### src/rtl/counter_pkg.sv
// Shared constants for the counter/timer family: direction encoding and
// end-of-range behaviour selectors.
package counter_pkg;

   localparam logic DIR_UP   = 1'b1;
   localparam logic DIR_DOWN = 1'b0;

   localparam int MODE_WRAP = 0;
   localparam int MODE_SAT  = 1;

endpackage : counter_pkg

### src/rtl/count_prescaler.sv
// Enable prescaler: emits one tick for every PRESCALE cycles with enable=1.
// The phase counter holds while enable is low and restarts from 0 on clear.
// With PRESCALE=1 the phase never leaves 0, so tick follows enable directly.
module count_prescaler #(
   parameter int PRESCALE = 1
) (
   input  logic clock,
   input  logic reset,
   input  logic clear,
   input  logic enable,
   output logic tick
);

   localparam int PW = (PRESCALE > 1) ? $clog2(PRESCALE) : 1;
   localparam logic [PW-1:0] LAST = PW'(PRESCALE - 1);

   logic [PW-1:0] phase;
   logic          at_last;

   assign at_last = (phase == LAST);
   assign tick    = enable & at_last;

   // Phase counter: advances on enabled cycles, wraps after the tick cycle
   always_ff @(posedge clock or negedge reset) begin
      if (!reset) begin
         phase <= '0;
      end else if (clear) begin
         phase <= '0;
      end else if (enable) begin
         phase <= at_last ? '0 : phase + PW'(1);
      end
   end

endmodule : count_prescaler

### src/rtl/param_updown_counter.sv
// Parametrised up/down counter with clamped load, wrap or saturate at the
// range ends, an enable prescaler and a registered terminal-count pulse.
module param_updown_counter
   import counter_pkg::*;
#(
   parameter int WIDTH     = 4,
   parameter int MAX_COUNT = 15,
   parameter int SATURATE  = 0,
   parameter int PRESCALE  = 1
) (
   input  logic             clock,
   input  logic             reset,
   input  logic             clear,
   input  logic             load,
   input  logic [WIDTH-1:0] load_value,
   input  logic             enable,
   input  logic             up_down,
   output logic [WIDTH-1:0] count,
   output logic             tc
);

   localparam logic [WIDTH-1:0] MAX_V     = WIDTH'(MAX_COUNT);
   localparam bit               WRAP_MODE = (SATURATE == MODE_WRAP);

   logic [WIDTH-1:0] count_next;
   logic             tc_next;
   logic             step;
   logic             going_up;
   logic             going_down;
   logic             at_top;
   logic             at_bottom;
   logic             at_end;
   logic             restart;

   // A load also restarts the prescaler so a fresh value gets a full period
   assign restart = clear | load;

   count_prescaler #(
      .PRESCALE (PRESCALE)
   ) u_prescaler (
      .clock  (clock),
      .reset  (reset),
      .clear  (restart),
      .enable (enable),
      .tick   (step)
   );

   assign going_up   = (up_down == DIR_UP);
   assign going_down = (up_down == DIR_DOWN);
   assign at_top     = (count == MAX_V);
   assign at_bottom  = (count == '0);
   // A step taken at the end in the current direction raises tc in both modes
   assign at_end     = (going_up & at_top) | (going_down & at_bottom);

   // Next-state mux: clear beats load beats step beats hold
   always_comb begin
      count_next = count;
      tc_next    = 1'b0;
      if (clear) begin
         count_next = '0;
      end else if (load) begin
         count_next = (load_value > MAX_V) ? MAX_V : load_value;
      end else if (step) begin
         tc_next = at_end;
         if (going_up) begin
            if (!at_top)        count_next = count + WIDTH'(1);
            else if (WRAP_MODE) count_next = '0;
            else                count_next = MAX_V;
         end else begin
            if (!at_bottom)     count_next = count - WIDTH'(1);
            else if (WRAP_MODE) count_next = MAX_V;
            else                count_next = '0;
         end
      end
   end

   // Count and terminal-count registers; reset clears both immediately
   always_ff @(posedge clock or negedge reset) begin
      if (!reset) begin
         count <= '0;
         tc    <= 1'b0;
      end else begin
         count <= count_next;
         tc    <= tc_next;
      end
   end

endmodule : param_updown_counter

### config.mk
export PLATFORM = ihp-sg13g2
export DESIGN_NAME = param_updown_counter
export DESIGN_NICKNAME = d
export VERILOG_FILES = /design/src/rtl/counter_pkg.sv /design/src/rtl/count_prescaler.sv /design/src/rtl/param_updown_counter.sv
export SDC_FILE = /design/constraint.sdc
export NUM_CORES = 1
export LEC_CHECK = 0
export ABC_AREA = 0
export BUFFER_PORTS_ARGS = -buffer_cell sg13g2_buf_4
export CORE_AREA = 17 17 80 83
export DETAILED_ROUTE_END_ITERATION = 10
export DIE_AREA = 0 0 97 100
export GPL_TIMING_DRIVEN = 0
export PLACE_DENSITY = 0.3
export SLEW_MARGIN = 20
export SYNTH_ARGS = -nofsm -noshare
export SYNTH_HDL_FRONTEND = slang
export SYNTH_HIERARCHICAL = 1
export SYNTH_SLANG_ARGS = --single-unit
### constraint.sdc
create_clock -name clock -period 1.35 [get_ports clock]
set_input_delay 0.0675 -clock clock [delete_from_list [all_inputs] [get_ports clock]]
set_output_delay 0.0675 -clock clock [all_outputs]
set_load 0.01 [all_outputs]
==> results of run 1 <==
-- placed cells by master, fill, tap and decap left out --
master     n
nor4_2     1
and3_1     2
a21oi_1    4
mux2_1     1
nor2_1     1
xnor2_1    1
buf_4     13
nand2_1    2
inv_1      4
o21ai_1    4
buf_1      1
and4_1     2
xor2_1     3
buf_2      3
dfrbpq_1   5
nor3_1     3
-- per-layer routing --
layer / global-route usage, % / wire length (um) / vias to the layer above
Metal5: 0 / 0 / -
Metal4: 0 / 12 / 0
Metal3: 3.646 / 564 / 2
Metal2: 4.742 / 693 / 109
Metal1: - / - / 153
-- layout make-up --
type	count	area, um2
clock inverter	1	5.443
clock buffer	3	27.22
buffer	1	7.258
fill	281	3010
inverter	3	16.33
multi-input combinational	24	274.0
sequential	5	244.9
timing repair buffer	13	188.7
-- per-stage QoR --
step / setup WS [ns] / cell area (um2)
global placement: 0.4848 / 731.2
detailed placement: 0.4907 / 731.2
floorplan: 0.5436 / 542.5
finish: 0.4841 / 763.9
global route: 0.4367 / 763.9
CTS: 0.4710 / 763.9
-- worst max-delay path, stage by stage, from the launching register on --
cell and delay [ns]:
dfrbpq_1 0.27, and4_1 0.21, o21ai_1 0.09, xor2_1 0.11, a21oi_1 0.08
-- flip-flops by register name, summed over array words and instances (netlist names) --
| name | flops |
|---|---|
| count | 4 |
| tc | 1 |
-- where the power goes --
| group | internal, mW | total (mW) | switching [mW] |
|---|---|---|---|
| clock | 0.0457 | 0.0792 | 0.0334 |
| sequential | 0.212 | 0.220 | 0.00883 |
| combinational | 0.0345 | 0.0582 | 0.0237 |
| total | 0.292 | 0.358 | 0.0659 |
-- worst min-delay path by stage --
stage / start / endpoint / slack, ns / cells past startpoint
floorplan: clear / count[0] / 0.12 / 1
global placement: clear / count[0] / 0.20 / 2
detailed placement: clear / count[0] / 0.20 / 2
CTS: clear / count[0] / 0.05 / 2
global route: clear / count[0] / 0.04 / 2
finish: clear / count[0] / 0.06 / 2
==> impl_metrics.env, run 1 <==
export IMPL_path_max_fanout=7
export IMPL_clk_latency_ns=0.14
export IMPL_rows=16
export IMPL_cp_end_kind="register"
export IMPL_dr_pass1_iters=3
export IMPL_r2r_end="count[3]"
export IMPL_chipHeight_um=100
export IMPL_grt_use_total_pct=2.062
export IMPL_grt_first_pass_wirelength_um=1922
export IMPL_numCtsBuffers=3
export IMPL_core_mm2=0.003774
export IMPL_cts_setup_buffers=0
export IMPL_endpoint="count[3]"
export IMPL_cts_path_max_buffers=2
export IMPL_die_area_mm2=0.009700
export IMPL_cts_hold_buf=0
export IMPL_die_width_um=97
export IMPL_drt_iter0_markers=12
export IMPL_cts_htree_levels=1
export IMPL_root_buffer="buf_2"
export IMPL_status="complete, no violations"
export IMPL_n_antenna_cell=0
export IMPL_io_pins=15
export IMPL_drc=0
export IMPL_fin_worst_skew_ns=0.001348
export IMPL_dp_final_hpwl_um=1045
export IMPL_synth_avg_cell_area_um2=16.44
export IMPL_yosys_warnings=4
export IMPL_p_per_area_mw_per_mm2=468.7
export IMPL_area_delta_synth_final_pct=40.80
export IMPL_syn_num_nets=43
export IMPL_drv_slew=0
export IMPL_place_gp_congestion=0.4746
export IMPL_timing_fmax_ghz=1.155
export IMPL_wl_per_cell_um=25.40
export IMPL_clock_sinks=5
export IMPL_start_kind="register"
export IMPL_clk_pin_slew_worst_paths_ns=0.03
export IMPL_arrival_ns=0.88
export IMPL_netlist_instances=33
export IMPL_n_tap_cell=0
export IMPL_reg2reg_depth=4
export IMPL_rrSetupSlack_ns=0.48
export IMPL_cts_tree="built"
export IMPL_vias_per_cell=5.280
export IMPL_relSlewSlack_pct=93.78
export IMPL_place_inst=46
export IMPL_initial_core_util_pct=14.38
export IMPL_syn_area_um2=542.5
export IMPL_finalHoldViolations=0
export IMPL_post_route_period_util_pct=64.14
export IMPL_overflow=0
export IMPL_critPathLaunch="count[0]"
export IMPL_fin_cells=50
export IMPL_critPathRequiredTime_ns=1.37
export IMPL_drtAntennaViolNets=0
export IMPL_power_total_uw=358.0
export IMPL_worst_pin_slew_ns=0.1559
export IMPL_hold_path_class="input port to register"
export IMPL_ctsResizeCount=0
export IMPL_tns_ns=0
export IMPL_finalSetupViolCount=0
export IMPL_grt_setup_unrepaired="false"
export IMPL_final_util_pct=20.24
export IMPL_reg2reg_from="count[0]"
export IMPL_drive_gt1_share_pct=34.00
export IMPL_routed_wl_um=1270
export IMPL_grt_max_degree=8
export IMPL_ir_drop_mv=1.667
export IMPL_whs_ns=0.05846
export IMPL_cap_violations=0
export IMPL_worstSetupPathType="register to register"
export IMPL_antenna_found_initial=0
export IMPL_grt_pass1_vias=279
export IMPL_io_buffers=13
export IMPL_drv_fanout=0
export IMPL_p_leak_nw=189.8
export IMPL_period_needed_ns=0.8659
export IMPL_num_vias=264
export IMPL_layout_nets=61
Power figures use the tool's default switching activity.
==> run 2: changes to the inputs <==
Settings changed: ABC_AREA 0 to 1.
Clock period 1.35 ns to 0.85 ns, I/O delays scaled along.
==> run 2 against run 1 <==
Critical path depth rose by 3. Global-route usage rose by 0.31 points. Register-to-register slack got worse by 0.40 ns. Critical endpoint unchanged. Largest power group unchanged. Highest routed layer is now Metal3.
==> impl_metrics.env, run 2 <==
export IMPL_status="complete, no violations"
export IMPL_syn_num_nets=60
export IMPL_crit_family="simple AND/OR/NAND/NOR gates"
export IMPL_relSlewSlack_pct=93.15
export IMPL_top_signal_layer_used="Metal3"
export IMPL_final_util_pct=23.17
export IMPL_io_buffers=13
export IMPL_wl_metal2_um=717
export IMPL_die_width_um=97
export IMPL_fin_worst_skew_ns=0.003866
export IMPL_crit_slowest_cell="dfrbpq_2"
export IMPL_core_mm2=0.003774
export IMPL_stdcell_area_um2=874.5
export IMPL_io_pins=15
export IMPL_clk_latency_ns=0.14
export IMPL_synth_top_area_cell="dfrbpq_1"
export IMPL_drc=0
export IMPL_die_area_mm2=0.009700
export IMPL_dr_pass1_iters=3
export IMPL_clock_sinks=5
export IMPL_drive_gt1_share_pct=37.14
export IMPL_yosys_area_top_type_share_pct=39.59
export IMPL_drt_iter0_markers=8
export IMPL_dp_final_hpwl_um=1205
export IMPL_nFillCells=284
export IMPL_yosys_top_cells_area="dfrbpq_1, nand2_1, nand3_1"
export IMPL_yosys_warnings=4
export IMPL_path_max_fanout=6
export IMPL_grt_use_total_pct=2.374
export IMPL_finalHoldViolations=0
export IMPL_post_route_period_util_pct=89.74
export IMPL_root_buffer="buf_2"
export IMPL_dr_wl_metal4_um=0
export IMPL_cp_end_kind="register"
export IMPL_yosysSeqAreaShare_pct=39.59
export IMPL_numCtsBuffers=3
export IMPL_critPathMostFrequentCell="nand2_1"
export IMPL_worstSetupPathType="register to register"
export IMPL_synthMostInstantiatedCell="nand2_1"
export IMPL_final_cell_mix="buf_4, nand2_1, nand3_1, inv_1"
export IMPL_worstPathCellList="nor2_2 > nand3_1 > nand2_1 > nand2_1 > nand3_1 > nand2_1 > nand2_1"
export IMPL_critPathRequiredTime_ns=0.88
export IMPL_place_gp_congestion=0.4726
export IMPL_top_register="count"
export IMPL_r2r_end="count[3]"
export IMPL_largestRegisters="count x4, tc x1"
export IMPL_area_delta_synth_final_pct=41.35
export IMPL_n_tap_cell=0
export IMPL_grt_setup_unrepaired="true"
export IMPL_synth_avg_cell_area_um2=12.37
export IMPL_p_leak_nw=181.8
export IMPL_syn_area_um2=618.7
export IMPL_dr_wl_metal3_um=768
export IMPL_n_antenna_cell=0
export IMPL_rows=16
export IMPL_antenna_found_initial=0
export IMPL_wl_per_cell_um=21.23
export IMPL_p_per_area_mw_per_mm2=708.2
export IMPL_rrSetupSlack_ns=0.09
export IMPL_crit_buf_inv=0
export IMPL_reg2reg_from="count[1]"
export IMPL_postPlaceCellArea_um2=807.4
export IMPL_overflow=0
export IMPL_drv_slew=0
export IMPL_num_vias=345
export IMPL_drv_fanout=0
export IMPL_vias_per_cell=4.929
export IMPL_ys_top_cells_by_count="nand2_1, nand3_1, inv_1, dfrbpq_1"
export IMPL_ir_drop_mv=2.394
export IMPL_cts_tree="built"
export IMPL_arrival_ns=0.79
export IMPL_chipHeight_um=100
export IMPL_largest_reg_flops=4
export IMPL_cts_path_max_buffers=2
export IMPL_clk_pin_slew_worst_paths_ns=0.04
export IMPL_synth_cell_types=15
export IMPL_layout_nets=81
export IMPL_grt_max_degree=7
export IMPL_drtAntennaViolNets=0
export IMPL_critPathLaunch="count[1]"
export IMPL_grt_first_pass_wirelength_um=2275
export IMPL_grt_pass1_vias=393
export IMPL_cts_htree_levels=1
export IMPL_final_common_cell="buf_4"
export IMPL_worst_pin_slew_ns=0.1717
export IMPL_initial_core_util_pct=16.39
export IMPL_timing_fmax_ghz=1.311
export IMPL_routed_wl_um=1486
export IMPL_netlist_instances=50
export IMPL_reg2reg_depth=7
export IMPL_synth_seq_cells=5
export IMPL_cap_violations=0
export IMPL_synth_ff_type="dfrbpq_1"
export IMPL_period_needed_ns=0.7628
export IMPL_hold_path_class="input port to async pin"
export IMPL_critPathMaxStageDelay_ns=0.21
export IMPL_start_kind="register"
export IMPL_finalSetupViolCount=0
[run 2: per-stage QoR]
stage               power (mW)  std cells  setup slack (ns)  setup TNS [ns]  hold WS, ns
global route            0.6565         70          -0.01165        -0.01165      0.09029
global placement        0.4815         63          0.001331               0       0.2489
finish                  0.6194         70           0.08718               0      0.09793
CTS                     0.6167         67          0.006449               0      0.09798
detailed placement      0.4797         63          0.006883               0       0.2506
floorplan               0.4159         50           0.09798               0       0.1395
[run 2: area by class of cell]
| cell class | count | area, um2 | area share (%) |
|---|---|---|---|
| plain buffers | 1 | 7.258 | 0.8299 |
| clock buffers | 3 | 27.22 | 3.112 |
| clock inverters | 1 | 5.443 | 0.6224 |
| inverters | 8 | 47.17 | 5.394 |
| multi-input cells | 36 | 328.4 | 37.55 |
| flip-flops and latches | 5 | 248.6 | 28.42 |
| repair buffers | 16 | 210.5 | 24.07 |
[run 2: cell families after synthesis]
group / share of synthesized area [%]
buffers and inverters: 8.505
AOI/OAI and AO/OA: 15.24
DFF: 39.59
and+or+nand+nor: 36.66
[run 2: report_power, final]
| group | switching, mW | internal, mW | total [mW] |
|---|---|---|---|
| registers | 0.0178 | 0.345 | 0.362 |
| clock network | 0.0614 | 0.0728 | 0.134 |
| logic | 0.0576 | 0.0650 | 0.123 |
[run 2: what timing repair did]
action                                  CTS  global route
resized for setup                         0             5
endpoints found under the setup margin    0             4
hold buffers                              0             0
setup buffers                             0             3
[run 2: how the worst max path moves through the flow]
stage	cells after the start	to	slack, ns
CTS	7	count[3]	0.006
floorplan	7	count[3]	0.1
finish	7	count[3]	0.09
detailed placement	7	count[3]	0.007
global placement	7	count[3]	0.001
global route	7	count[3]	-0.01
[run 2: layer usage]
layer   track usage (%)  up-vias
Metal1                -      207
Metal2            5.061      138
Metal3            4.482        0
Metal4                0        0
Metal5                0        -
==> run 3: changes to the inputs <==
Settings changed: PLACE_DENSITY 0.3 to default.
==> run 3 against run 2 <==
Clock power about the same. Worst setup slack worse by 0.020 ns. Sequential power about the same.
==> impl_metrics.env, run 3 (synthesis gave the netlist of run 2 again) <==
export IMPL_cts_hold_buf=0
export IMPL_drive_gt1_share_pct=35.71
export IMPL_worst_pin_slew_ns=0.1772
export IMPL_cts_tree="built"
export IMPL_cap_violations=0
export IMPL_timing_fmax_ghz=1.277
export IMPL_antenna_found_initial=0
export IMPL_dp_final_hpwl_um=1120
export IMPL_final_common_cell="buf_4"
export IMPL_intPower_uw=482.4
export IMPL_arrival_ns=0.81
export IMPL_drv_slew=0
export IMPL_stdcell_area_um2=872.7
export IMPL_clk_latency_ns=0.14
export IMPL_die_area_mm2=0.009700
export IMPL_grt_use_total_pct=2.128
export IMPL_worstSetupPathType="register to register"
export IMPL_root_buffer="buf_2"
export IMPL_numCtsBuffers=3
export IMPL_wl_per_cell_um=20.59
export IMPL_period_needed_ns=0.7832
export IMPL_fin_worst_skew_ns=0.0007755
export IMPL_grt_pass1_vias=391
export IMPL_nFillCells=278
export IMPL_dr_wl_metal3_um=760
export IMPL_place_inst=63
export IMPL_start_kind="register"
export IMPL_postPlaceCellArea_um2=807.4
export IMPL_top_register="count"
export IMPL_ir_drop_mv=2.288
export IMPL_n_antenna_cell=0
export IMPL_p_sw_uw=137.4
export IMPL_wl_metal2_um=681
export IMPL_dr_wl_metal4_um=0
export IMPL_n_tap_cell=0
export IMPL_layout_nets=81
export IMPL_clk_pin_slew_worst_paths_ns=0.04
export IMPL_clkPwrFrac_pct=21.6
export IMPL_num_vias=379
export IMPL_fin_ws_ns=0.06682
export IMPL_fin_cells=70
export IMPL_final_util_pct=23.13
export IMPL_cts_htree_levels=1
export IMPL_path_max_fanout=4
export IMPL_reg2reg_from="count[2]"
export IMPL_finalSetupViolCount=0
export IMPL_post_route_period_util_pct=92.14
export IMPL_drtAntennaViolNets=0
export IMPL_pwr_share_seq_pct=58.7
export IMPL_dp_slack_ns=0.02789
export IMPL_die_width_um=97
export IMPL_vias_per_cell=5.414
export IMPL_drc=0
export IMPL_grt_setup_unrepaired="false"
export IMPL_largestRegisters="count x4, tc x1"
export IMPL_drv_fanout=0
export IMPL_swShare_pct=22.16
export IMPL_rows=16
export IMPL_final_cell_mix="buf_4, nand2_1, nand3_1, inv_1"
export IMPL_critPathRequiredTime_ns=0.88
export IMPL_p_leak_nw=183.7
export IMPL_relSlewSlack_pct=92.93
export IMPL_cp_end_kind="register"
export IMPL_chipHeight_um=100
export IMPL_area_delta_synth_final_pct=41.06
export IMPL_place_gp_congestion=0.4948
export IMPL_clock_sinks=5
export IMPL_grt_max_degree=7
export IMPL_core_mm2=0.003774
export IMPL_drt_iter0_markers=41
export IMPL_io_buffers=13
export IMPL_cts_path_max_buffers=2
export IMPL_p_per_area_mw_per_mm2=710.4
export IMPL_grt_first_pass_wirelength_um=2145
export IMPL_routed_wl_um=1441
export IMPL_status="complete, no violations"
export IMPL_tns_ns=0
export IMPL_io_pins=15
export IMPL_dr_pass1_iters=3
export IMPL_overflow=0
export IMPL_combPwrFrac_pct=19.7
export IMPL_critPathLaunch="count[2]"
export IMPL_initial_core_util_pct=16.39
export IMPL_finalHoldViolations=0
export IMPL_largest_reg_flops=4
export IMPL_hold_path_class="input port to async pin"
## run 3: changes by cell type in the layout (fill, tap and decap cells not counted)
| cell | before | now |
|---|---|---|
| inv_1 | 7 | 8 |
| inv_2 | 2 | 1 |
## run 3: cell type report
class                   instances  area [um2]  area share (%)
multi-input cells              36       328.4           37.63
flip-flops and latches          5       248.6           28.48
repair buffers                 16       210.5           24.12
inverters                       8       45.36           5.198
clock buffers                   3       27.22           3.119
plain buffers                   1       7.258          0.8316
clock inverters                 1       5.443          0.6237
## run 3: path summary, 6_finish.rpt
| check | end | slack, ns | cells past startpoint |
|---|---|---|---|
| setup reg to reg | count[3] | 0.07 | 7 |
| max in group asynchronous | tc | 0.74 | 1 |
| hold / removal | count[0] | 0.09 | 1 |
| hold reg to reg | count[3] | 0.36 | 2 |
| setup / recovery | count[3] | 0.07 | 7 |
| min in group clock | count[1] | 0.12 | 3 |
## run 3: power by group through the flow
| stage | Sequential, mW | Combinational, mW | Clock (mW) |
|---|---|---|---|
| floorplan | 0.363 | 0.0529 | 0 |
| global route | 0.365 | 0.136 | 0.147 |
| CTS | 0.361 | 0.114 | 0.132 |
| detailed placement | 0.364 | 0.114 | 0 |
| global placement | 0.363 | 0.111 | 0 |
| finish | 0.364 | 0.122 | 0.134 |
## run 3: metal layers
layer	vias up	global-route usage, %	part of all wire [%]
Metal1	206	-	-
Metal2	173	4.582	47
Metal3	0	3.988	53
Metal4	0	0	0
Metal5	-	0	0
## run 3: timing repair
action,in CTS,in global routing
setup endpoints to repair,0,3
gates resized for setup,0,4
setup buffers,0,3
## run 3: stage by stage
stage          power [mW]  hold WS (ns)
2_1_floorplan      0.4159        0.1395
3_3_place_gp       0.4741        0.2386
3_5_place_dp       0.4775        0.2394
4_1_cts            0.6066       0.09280
5_1_grt            0.6486       0.08851
6_report           0.6200       0.09224
## run 3: critical path, stage by stage, from the launching register on
cell      delay (ns)
dfrbpq_1        0.22
inv_1           0.07
nand3_1         0.13
nand2_1         0.07
nand2_1         0.05
nand3_1         0.04
nand2_1         0.05
nand2_1         0.04
